$ cat src/rtl/barrel_shift_pipe.sv
// barrel_shift_pipe: two-stage valid/ready pipelined shifter/rotator
// with carry-in/carry-out (LSL, LSR, ASR, ROR).
module barrel_shift_pipe #(
  parameter int WIDTH = 8,
  parameter int AMTW  = 8
) (
  input  logic             clk,
  input  logic             reset,
  input  logic             in_valid,
  output logic             in_ready,
  input  logic [WIDTH-1:0] in_data,
  input  logic [AMTW-1:0]  in_amt,
  input  logic [1:0]       in_mode,
  input  logic             in_cin,
  output logic             out_valid,
  input  logic             out_ready,
  output logic [WIDTH-1:0] out_data,
  output logic             out_cout
);

  localparam int LW = $clog2(WIDTH);
  localparam logic [AMTW-1:0] W_AMT = AMTW'(WIDTH);

  typedef enum logic [1:0] {
    M_LSL = 2'b00,
    M_LSR = 2'b01,
    M_ASR = 2'b10,
    M_ROR = 2'b11
  } mode_e;

  typedef struct packed {
    logic [WIDTH-1:0] data;
    logic [AMTW-1:0]  amt;
    mode_e            mode;
    logic             cin;
  } req_t;

  typedef struct packed {
    logic [WIDTH-1:0] data;
    logic             cout;
  } res_t;

  function automatic logic [WIDTH-1:0] rev(
    input logic [WIDTH-1:0] v
  );
    logic [WIDTH-1:0] r;
    for (int j = 0; j < WIDTH; j++) begin
      r[j] = v[WIDTH-1-j];
    end
    return r;
  endfunction

  logic a_valid;
  logic b_valid;
  logic adv_a;
  logic adv_b;
  req_t a_q;
  res_t b_q;
  res_t res;

  assign adv_b     = !b_valid || out_ready;
  assign adv_a     = !a_valid || adv_b;
  assign in_ready  = adv_a;
  assign out_valid = b_valid;
  assign out_data  = b_q.data;
  assign out_cout  = b_q.cout;

  logic is_lsl;
  logic is_asr;
  logic is_ror;
  logic sign;
  logic fill;
  logic amt_zero;
  logic amt_eq;
  logic amt_gt;
  logic amt_ge;
  logic [LW-1:0]    sh;
  logic [WIDTH-1:0] src;
  logic [WIDTH:0]   net;
  logic [WIDTH-1:0] net_data;

  assign is_lsl   = a_q.mode == M_LSL;
  assign is_asr   = a_q.mode == M_ASR;
  assign is_ror   = a_q.mode == M_ROR;
  assign sign     = a_q.data[WIDTH-1];
  assign fill     = is_asr && sign;
  assign amt_zero = a_q.amt == '0;
  assign amt_eq   = a_q.amt == W_AMT;
  assign amt_gt   = a_q.amt > W_AMT;
  assign amt_ge   = amt_eq || amt_gt;
  assign sh       = a_q.amt[LW-1:0];

  // LSL runs through the right-shift network bit-reversed; the extra
  // low bit carries cin in and collects the last bit shifted out.
  assign src = is_lsl ? rev(a_q.data) : a_q.data;

  for (genvar i = 0; i < LW; i++) begin : g_lvl
    localparam int K = 1 << i;
    logic [WIDTH:0] prv;
    logic [WIDTH:0] nxt;
    logic [K-1:0]   top;
    if (i == 0) begin : g_first
      assign prv = {src, a_q.cin};
    end else begin : g_rest
      assign prv = g_lvl[i-1].nxt;
    end
    assign top = is_ror ? prv[K:1] : {K{fill}};
    assign nxt = sh[i] ? {top, prv[WIDTH:K]} : prv;
  end

  assign net      = g_lvl[LW-1].nxt;
  assign net_data = is_lsl ? rev(net[WIDTH:1])
                           : net[WIDTH:1];

  logic ror_nz;
  logic asr_big;
  logic lin_eq;
  logic lin_gt;

  assign ror_nz  = is_ror && !amt_zero;
  assign asr_big = is_asr && amt_ge;
  assign lin_eq  = !is_ror && !is_asr && amt_eq;
  assign lin_gt  = !is_ror && !is_asr && amt_gt;

  always_comb begin
    res.data = net_data;
    res.cout = net[0];
    unique case (1'b1)
      amt_zero: begin
        res.data = a_q.data;
        res.cout = a_q.cin;
      end
      ror_nz: begin
        res.cout = net_data[WIDTH-1];
      end
      asr_big: begin
        res.data = {WIDTH{sign}};
        res.cout = sign;
      end
      lin_eq: begin
        res.data = '0;
        res.cout = is_lsl ? a_q.data[0] : sign;
      end
      lin_gt: begin
        res.data = '0;
        res.cout = 1'b0;
      end
      default: ;
    endcase
  end

  always_ff @(posedge clk or posedge reset) begin
    if (reset) begin
      a_valid <= 1'b0;
      a_q     <= '0;
    end else if (adv_a) begin
      a_valid <= in_valid;
      if (in_valid) begin
        a_q <= '{data: in_data,
                 amt:  in_amt,
                 mode: mode_e'(in_mode),
                 cin:  in_cin};
      end
    end
  end

  always_ff @(posedge clk or posedge reset) begin
    if (reset) begin
      b_valid <= 1'b0;
      b_q     <= '0;
    end else if (adv_b) begin
      b_valid <= a_valid;
      if (a_valid) begin
        b_q <= res;
      end
    end
  end

endmodule
$ cat config.mk
export PLATFORM = asap7
export DESIGN_NAME = barrel_shift_pipe
export DESIGN_NICKNAME = d
export VERILOG_FILES = /design/src/rtl/barrel_shift_pipe.sv
export SDC_FILE = /design/constraint.sdc
export NUM_CORES = 1
export LEC_CHECK = 0
export ABC_AREA = 1
export BUFFER_PORTS_ARGS = -buffer_cell BUFx4_ASAP7_75t_R
export CORE_AREA = 1 1 9.2 9.4
export CORNER = WC
export CTS_CLUSTER_DIAMETER = 50
export DETAILED_ROUTE_END_ITERATION = 10
export DIE_AREA = 0 0 10.2 10.4
export PLACE_DENSITY = 0.88
export SYNTH_ARGS = -nofsm -noshare
export SYNTH_HDL_FRONTEND = slang
export SYNTH_SLANG_ARGS = --single-unit
$ cat constraint.sdc
# times in ps, capacitances in fF
create_clock -name clk -period 570 [get_ports clk]
set_input_delay 57 -clock clk [delete_from_list [all_inputs] [get_ports clk]]
set_output_delay 57 -clock clk [all_outputs]
set_load 5 [all_outputs]
==> flow_summary.yaml, run 1 <==
setup_path:
  ff2ff_setup_slack_ps: 44
  critPathBufInv: 1
  cp_max_fo: 14
  cpPeakStageDelay_ps: 112
  r2r_start: "a_q[2]"
  r2r-end: "out_cout"
  crit_chain: "BUFx2, AND2x2, NAND2x1, AOI21x1, OAI21x1, NOR2x1, OAI21x1, AOI21x1, OAI21x1, AOI21x1"
  worstPathArrival_ps: 569
  endpoint_kind: "register"
  path_delay_family: "compound AO/OA/AOI/OAI gates"
  startpoint_type: "register"
  worst-endpoint-required_ps: 614
  critPathSlowestCell: "DFFASRHQNx1"
  rr_worst_depth: 10
  crit_type: "register to register"
floorplanning:
  coreArea_sq_um: 66.05
  start_util: 0.5848
  die_area_sq_um: 106.1
  die_x_um: 10.20
  pin_count: 34
  num_rows: 30
  die_h_um: 10.40
global_routing:
  use_m4: 0.03223
  m2_usage: 0.1972
  grt_pass1_wl_um: 1216
  grt_max_degree: 31
  grt_usage: 0.08789
  busiest_layer: "M2"
  grt_overflow: 0
  grt_pass1_vias: 2695
  grtUsagem3: 0.1831
sta:
  maxSlewViolCount: 0
  tightest_slew_ps: 192.5
  fmax_mhz: 1902
  min_period_ps: 525.8
  hold_ws_ps: 15.43
  min_period_over_period: 0.9225
  clock_skew_ps: 8.036
  rsz0062_at_grt: "false"
  setup_viol: 0
  fin_tns_setup_ps: 0
  slew-limit-headroom: 0.3983
  finalHoldViolCount: 0
synth:
  ys_types: 25
  netlist.area_leader.share: 0.2945
  synth_top_cell_by_area: "DFFASRHQNx1"
  async_reset_ff_frac: 1.000
  syn_inst: 306
  synth.area.top_cells: "DFFASRHQNx1 (29%), AOI21x1 (18%), OAI21x1 (11%)"
  synthTopCellsByCount: "AOI21x1 (61), OAI21x1 (36), INVx1 (34)"
  synth_xor_xnor_area_share: 0
  synth_compound_area_frac: 0.3760
  synth-adder-area-share: 0
  ys_ff_latch: 30
  synth_ff_type: "DFFASRHQNx1"
  yosysWarnings: 1
  synth.most_common_cell: "AOI21x1"
  synth_area_per_cell_sq_um: 0.1262
  yosys.area_share.simple: 0.2337
  syn_area_sq_um: 38.62
  yosysSeqAreaShare: 0.2945
  synth_comb_area_leader: "compound AO/OA/AOI/OAI gates"
cells_and_area:
  utilization: 0.6753
  syn2layout_area_growth_pct: 15.48
  diodes: 0
  finalInstanceArea_sq_um: 44.60
  drive_gt1_frac: 0.2141
  nets: 391
  fill_cells: 337
worst_hold_path:
  hold_path_depth: 3
  hold_end: "out_valid"
  hold_class: "input port to register"
  hp-start: "out_ready"
clock_network:
  clock_latency_ps: 76
  clock_path_buffers: 2
  cts_resized: 0
  cts-root-buf: "BUFx2"
  cts_tree: "built"
  cts_sinks: 30
  cts_buffers: 5
  htree_levels: 2
  clk_pin_slew_ps: 48
detailed_routing:
  drt_wl_total_um: 687
  dr.pass1.iters: 3
  m4_length_um: 66
  dr_wl_m3_um: 360
  via_count: 2796
  ant_nets: 0
  drc: 0
  wirelength_m2_um: 250
  via_per_inst: 6.517
  drt-initial-drc-count: 54
  routedWlPerCell_um: 1.601
pwr:
  p_per_area_mw_per_mm2: 4572
  worst_ir_drop_vdd_uv: 1188
  totalPowerFinal_uw: 203.9
  leakage_nw: 393.5
placed_design:
  io_buffers: 33
  hpwlAfterDp_um: 580.1
  dpl_cell_area_sq_um: 43.70
  gp_congestion: 0.5532
status:
  status: "finished, final reports clean"
job:
  maxCapViolations: 0
==> metrics by stage <==
| step | std cells | setup slack, ps |
|---|---|---|
| after floorplan | 335 | 156.2 |
| after global placement | 420 | 68.27 |
| after detailed placement | 420 | 59.06 |
| after CTS | 429 | 49.66 |
| after global routing | 429 | 25.18 |
| final | 429 | 44.18 |
==> power breakdown <==
group / leakage, nW / total (mW) / internal, mW / switching [mW]
clock network: 13.7 / 0.0355 / 0.0180 / 0.0174
logic: 306 / 0.110 / 0.0403 / 0.0692
registers: 74.2 / 0.0586 / 0.0525 / 0.00598
==> timing repair <==
action,CTS,global route
setup buffers,0,0
endpoints found under the hold margin,1,0
hold buffers,1,0
==> routing by layer <==
layer / vias to the layer above / share of wire
M5: 0 / 0.015
M1: 1121 / -
M7: - / 0
M2: 1533 / 0.36
M6: 0 / 0
M3: 133 / 0.52
M4: 9 / 0.096
==> registers in the layout, summed over array words and instances (netlist names) <==
name and count:
out_data 8, a_q 19, out_valid 1, out_cout 1, a_valid 1
==> worst max path at each step <==
stage            from          end  slack (ps)  cells after the start
2_1_floorplan  a_q[2]  out_data[2]         156                     11
4_1_cts        a_q[2]     out_cout          50                     10
6_report       a_q[2]     out_cout          44                     10
3_3_place_gp   a_q[2]  out_data[7]          68                     10
3_5_place_dp   a_q[2]     out_cout          59                     10
5_1_grt        a_q[2]     out_cout          25                     10
==> placed cells by master (no fill, tap or decap) <==
master       Yosys  routed
NAND2x1         23      23
BUFx4            0      33
OR2x2            1       1
AO21x1          16      16
BUFx10           0       1
DFFASRHQNx1     30      30
OAI21x1         36      36
AND2x2           4       4
AOI21x1         61      61
INVx4            0       1
NOR2x1          27      27
BUFx8            0       1
TIEHIx1          1      30
AND4x1           1       1
NOR3x1           1       1
OA21x2          16      16
AND3x1          19      19
AOI211x1         1       1
OR3x1            1       1
BUFx2            5      16
NOR2x2           2       2
INVx2            2       3
NAND2x2          1       1
INVx1           34      33
NAND3x1         11      11
==> kinds of logic after synthesis <==
kind of cell / after synthesis
compound gates: 130
simple gates: 91
buf+inv: 54
flops: 30
other cells: 1
==> area by class of cell <==
cell class	count	area, sq um	share of cell area
Tie cell	30	1.312	0.02942
Sequential cell	30	11.37	0.2550
Tap cell	60	1.750	0.03923
Multi-Input combinational cell	221	23.55	0.5280
Clock buffer	7	0.7436	0.01667
Clock inverter	1	0.08748	0.001961
Inverter	36	1.618	0.03629
Timing Repair Buffer	44	4.170	0.09349
==> tightest hold or removal path, delay by kind of cell <==
family          cells  cell delay (ps)
compound gates      1               13
buf+inv             2               51
Note: power is estimated with default switching activity, not from simulation.
==> run 2: changes to the inputs <==
--- a/config.mk
+++ b/config.mk
@@ -7,12 +7,12 @@
 export LEC_CHECK = 0
 export ABC_AREA = 1
 export BUFFER_PORTS_ARGS = -buffer_cell BUFx4_ASAP7_75t_R
-export CORE_AREA = 1 1 9.2 9.4
+export CORE_AREA = 1 1 10.4 10.6
 export CORNER = WC
 export CTS_CLUSTER_DIAMETER = 50
 export DETAILED_ROUTE_END_ITERATION = 10
-export DIE_AREA = 0 0 10.2 10.4
-export PLACE_DENSITY = 0.88
+export DIE_AREA = 0 0 11.4 11.6
+export PLACE_DENSITY = 0.72
 export SYNTH_ARGS = -nofsm -noshare
 export SYNTH_HDL_FRONTEND = slang
 export SYNTH_SLANG_ARGS = --single-unit
==> run 2 against run 1 <==
  * Sequential power rose by 2%
  * Clock skew fell by 0.22 ps
  * Global-route usage fell by 1.9 points
  * Clock power fell by 14%
  * Maximum frequency rose by 1.8%
==> flow_summary.yaml, run 2 (same netlist as run 1, synthesis figures left out) <==
status:
  status: "finished, final reports clean"
floorplanning:
  num_rows: 35
  die_area_sq_um: 132.2
  die_h_um: 11.60
  start_util: 0.4375
  coreArea_sq_um: 88.28
  die_x_um: 11.40
  pin_count: 34
pwr:
  totalPowerFinal_uw: 198.7
  p_per_area_mw_per_mm2: 4437
  leakage_nw: 391.1
  worst_ir_drop_vdd_uv: 1315
detailed_routing:
  drc: 0
  ant_nets: 0
  via_per_inst: 6.323
  drt_wl_total_um: 707
  routedWlPerCell_um: 1.610
  drt-initial-drc-count: 37
  via_count: 2776
  dr.pass1.iters: 2
cells_and_area:
  drive_gt1_frac: 0.2141
  fill_cells: 506
  fin_cells: 439
  largest_reg_flops: 19
  diodes: 0
  multi_input_area_sq_um: 23.55
  syn2layout_area_growth_pct: 15.93
  ff_latch_area_sq_um: 11.37
  largest-register: "a_q"
  nets: 391
  utilization: 0.5072
  final_cell_mix: "AOI21x1 (61), OAI21x1 (36), INVx1 (33), BUFx4 (33)"
  final_common_cell: "AOI21x1"
placed_design:
  pre_cts_ws_ps: 63.12
  placed_cells: 430
  gp_congestion: 0.5483
  io_buffers: 33
  hpwlAfterDp_um: 576.7
clock_network:
  htree_levels: 2
  cts_sinks: 30
  clock_path_buffers: 2
  clk_pin_slew_ps: 50
  clock_latency_ps: 77
  cts-root-buf: "BUFx2"
  cts_tree: "built"
  cts_setup_buffers: 0
  cts_buffers: 5
global_routing:
  grt_pass1_vias: 2660
  grt_usage: 0.06939
  grt_pass1_wl_um: 1236
  grt_overflow: 0
  grt_max_degree: 31
sta:
  clock_skew_ps: 7.819
  slew-limit-headroom: 0.3752
  rsz0062_at_grt: "false"
  fmax_mhz: 1937
  tightest_slew_ps: 199.9
  min_period_over_period: 0.9058
  finalHoldViolCount: 0
  min_period_ps: 516.3
  setup_viol: 0
  layout_setup_ws_ps: 53.70
  maxSlewViolCount: 0
  fin_tns_setup_ps: 0
setup_path:
  startpoint_type: "register"
  cp-startpoint: "a_q[1]"
  endpoint_kind: "register"
  worstPathArrival_ps: 563
  crit_type: "register to register"
  r2r_start: "a_q[1]"
  worst-endpoint-required_ps: 617
  cp_max_fo: 11
job:
  maxCapViolations: 0
worst_hold_path:
  hp-start: "out_ready"
  hold_class: "input port to register"
[run 2: cell count changes in the layout (fill, tap and decap cells not counted), sizes merged]
| cell | change |
|---|---|
| BUF | -1 |
| INV | +1 |
[run 2: path summary, 6_finish.rpt]
kind	endpoint	slack, ps	cells past startpoint
max in group asynchronous	a_q[16]	485	2
worst max-delay path	out_data[5]	54	9
min in group asynchronous	out_valid	31	2
worst min-delay path	out_valid	14	3
worst min register to register	out_valid	90	1
worst max register to register	out_data[5]	54	9
[run 2: critical path: stages (launching register included)]
cell         delay (ps)
DFFASRHQNx1         157
BUFx2                97
AOI21x1              38
OAI21x1              40
AOI21x1              32
OAI21x1              30
OAI21x1              28
NOR2x1               24
OAI21x1              18
AOI21x1              19
[run 2: cell type report]
type | instances | share of cell area
sequential | 30 | 0.2540
inverter | 36 | 0.03614
multi-input combinational | 221 | 0.5259
timing repair buffer | 44 | 0.09378
tie | 30 | 0.02931
clock inverter | 2 | 0.003256
tap | 70 | 0.04559
clock buffer | 6 | 0.01205
[run 2: metrics by stage]
step | cell area, sq um | hold WS [ps]
final | 44.78 | 13.84
after CTS | 44.78 | 11.39
after floorplan | 39.89 | 49.52
after global placement | 44.02 | 83.21
after global routing | 44.78 | 9.115
after detailed placement | 44.02 | 83.77
[run 2: power by group]
group,internal [mW],switching [mW],total (mW),leakage (nW)
logic,0.0404,0.0673,0.108,307
registers,0.0525,0.00735,0.0600,74.2
clock network,0.0128,0.0179,0.0307,10.1
[run 2: timing repair]
item                                    CTS  global route
resized for setup                         0             0
endpoints found under the setup margin    0             0
hold buffers                              1             0
hold endpoints to repair                  1             0
[run 2: routing by layer]
layer | up-vias | wire length, um | global-route usage
M3 | 117 | 350 | 0.1390
M6 | 0 | 0 | 0
M2 | 1523 | 293 | 0.1635
M4 | 15 | 50 | 0.02128
M1 | 1121 | - | -
M7 | - | 0 | 0
M5 | 0 | 13 | 0.01340
==> run 3: changes to the inputs <==
==> constraint.sdc (replaced) <==
# times in ps, capacitances in fF
create_clock -name clk -period 545 [get_ports clk]
set_input_delay 54.5 -clock clk [delete_from_list [all_inputs] [get_ports clk]]
set_output_delay 54.5 -clock clk [all_outputs]
set_load 5 [all_outputs]
==> run 3 against run 2 <==
  * Design area increased by 0.62%
  * Critical path type unchanged
  * Global-route usage about the same
  * Combinational power increased by 6%
  * Non-clock buffer count increased by 2
  * Worst hold slack got worse by 2.5 ps
  * Via count decreased by 1.3%
  * Critical endpoint is now out_data[7]
  * Cell count increased by 0.46%
  * Wire length decreased by 1.6%
==> flow_summary.yaml, run 3 (same netlist as run 1, synthesis figures left out) <==
clock_network:
  cts_buffers: 5
  cts_tree: "built"
  htree_levels: 2
  clock_path_buffers: 2
  clk_pin_slew_ps: 51
  cts-root-buf: "BUFx2"
  cts_sinks: 30
  cts_resized: 0
  clock_latency_ps: 77
worst_hold_path:
  hold_class: "input port to register"
  hold_end: "out_valid"
  hp-start: "out_ready"
  hold_path_depth: 3
cells_and_area:
  nets: 393
  largest-register: "a_q"
  final_common_cell: "AOI21x1"
  syn2layout_area_growth_pct: 16.65
  final_cell_mix: "AOI21x1 (61), OAI21x1 (36), INVx1 (33), BUFx4 (33)"
  largest_reg_flops: 19
  drive_gt1_frac: 0.2183
  diodes: 0
placed_design:
  io_buffers: 33
  hpwlAfterDp_um: 573.8
  gp_congestion: 0.5873
pwr:
  seq_power_share: 0.295
  p_switching_uw: 96.52
  power_frac_comb: 0.550
  swShare: 0.4636
  p_per_area_mw_per_mm2: 4621
  leakage_nw: 397.3
  p_int_uw: 111.3
  totalPowerFinal_uw: 208.2
  clkPwrFrac: 0.154
  worst_ir_drop_vdd_uv: 1514
sta:
  maxSlewViolCount: 0
  rsz0062_at_grt: "false"
  fin_tns_setup_ps: 0
  tightest_slew_ps: 197.0
  min_period_over_period: 0.8834
  min_period_ps: 481.5
  fmax_mhz: 2077
  slew-limit-headroom: 0.3843
  clock_skew_ps: 8.460
  setup_viol: 0
  finalHoldViolCount: 0
global_routing:
  grt_pass1_vias: 2648
  grt_max_degree: 31
  grt_pass1_wl_um: 1239
  grt_usage: 0.06944
  grt_overflow: 0
setup_path:
  worst-endpoint-required_ps: 594
  crit_type: "register to register"
  ff2ff_setup_slack_ps: 64
  critPathSlowestCell: "DFFASRHQNx1"
  r2r-end: "out_data[7]"
  endpoint_kind: "register"
  cpPeakStageDelay_ps: 115
  r2r_start: "a_q[2]"
  rr_worst_depth: 10
  worstPathArrival_ps: 531
  crit_chain: "BUFx3, AND2x2, NAND2x1, AOI21x1, OAI21x1, NOR2x1, OAI21x1, AOI21x1, OAI21x1, AOI21x1"
  cp_max_fo: 20
  path_delay_family: "compound AO/OA/AOI/OAI gates"
  startpoint_type: "register"
  critPathBufInv: 1
detailed_routing:
  ant_nets: 0
  routedWlPerCell_um: 1.578
  drt-initial-drc-count: 46
  via_count: 2740
  wirelength_m2_um: 298
  via_per_inst: 6.213
  drc: 0
  drt_wl_total_um: 696
  dr_wl_m3_um: 343
  highest_layer: "M5"
  m4_length_um: 42
  dr.pass1.iters: 3
floorplanning:
  die_h_um: 11.60
  num_rows: 35
  pin_count: 34
  start_util: 0.4375
  die_area_sq_um: 132.2
  die_x_um: 11.40
  coreArea_sq_um: 88.28
job:
  maxCapViolations: 0
status:
  status: "finished, final reports clean"
run 3: area by class of cell:
cell class / instances / area [sq um]
clock inverters: 2 / 0.1458
repair buffers: 46 / 4.476
multi-input cells: 221 / 23.55
fillers: 472 / 43.23
well taps: 70 / 2.041
flip-flops and latches: 30 / 11.37
clock buffers: 6 / 0.5395
tie cells: 30 / 1.312
inverters: 36 / 1.618
run 3: worst max-delay path by stage:
stage                      start     endpoint  depth (start not counted)
final                     a_q[2]  out_data[7]                         10
after global routing      a_q[2]  out_data[2]                          9
after CTS                 a_q[2]  out_data[7]                         10
after detailed placement  a_q[2]  out_data[7]                         10
after global placement    a_q[1]  out_data[7]                         10
after floorplan           a_q[2]  out_data[2]                         11
run 3: metal layers:
layer / vias to the layer above / track usage
M1: 1125 / -
M2: 1495 / 0.1675
M3: 105 / 0.1367
M4: 15 / 0.02040
M5: 0 / 0.01277
M6: 0 / 0
M7: - / 0
run 3: timing repair:
item	4_1_cts	5_1_grt
setup buffers	0	0
hold endpoints to repair	1	0
hold buffers	1	0
run 3: per-stage QoR:
step | instance area, sq um | cells | hold WS, ps | utilization | setup WS [ps]
floorplan | 39.89 | 335 | 47.02 | - | 131.2
global placement | 44.29 | 432 | 80.82 | 0.5017 | 76.50
detailed placement | 44.29 | 432 | 81.17 | 0.5017 | 68.82
CTS | 45.05 | 441 | 8.994 | 0.5103 | 62.52
global route | 45.05 | 441 | 4.821 | 0.5103 | 40.54
finish | 45.05 | 441 | 11.31 | 0.5103 | 63.53
run 3: tightest hold or removal path, stage by stage:
cell and delay, ps:
BUFx2 19, BUFx4 32, OAI21x1 13
run 3: power groups by stage:
stage	logic [mW]	clock network [mW]	registers (mW)
floorplan	0.0999	0	0.0610
global placement	0.115	0	0.0627
detailed placement	0.115	0	0.0628
CTS	0.115	0.0330	0.0615
global route	0.122	0.0345	0.0622
finish	0.115	0.0322	0.0615
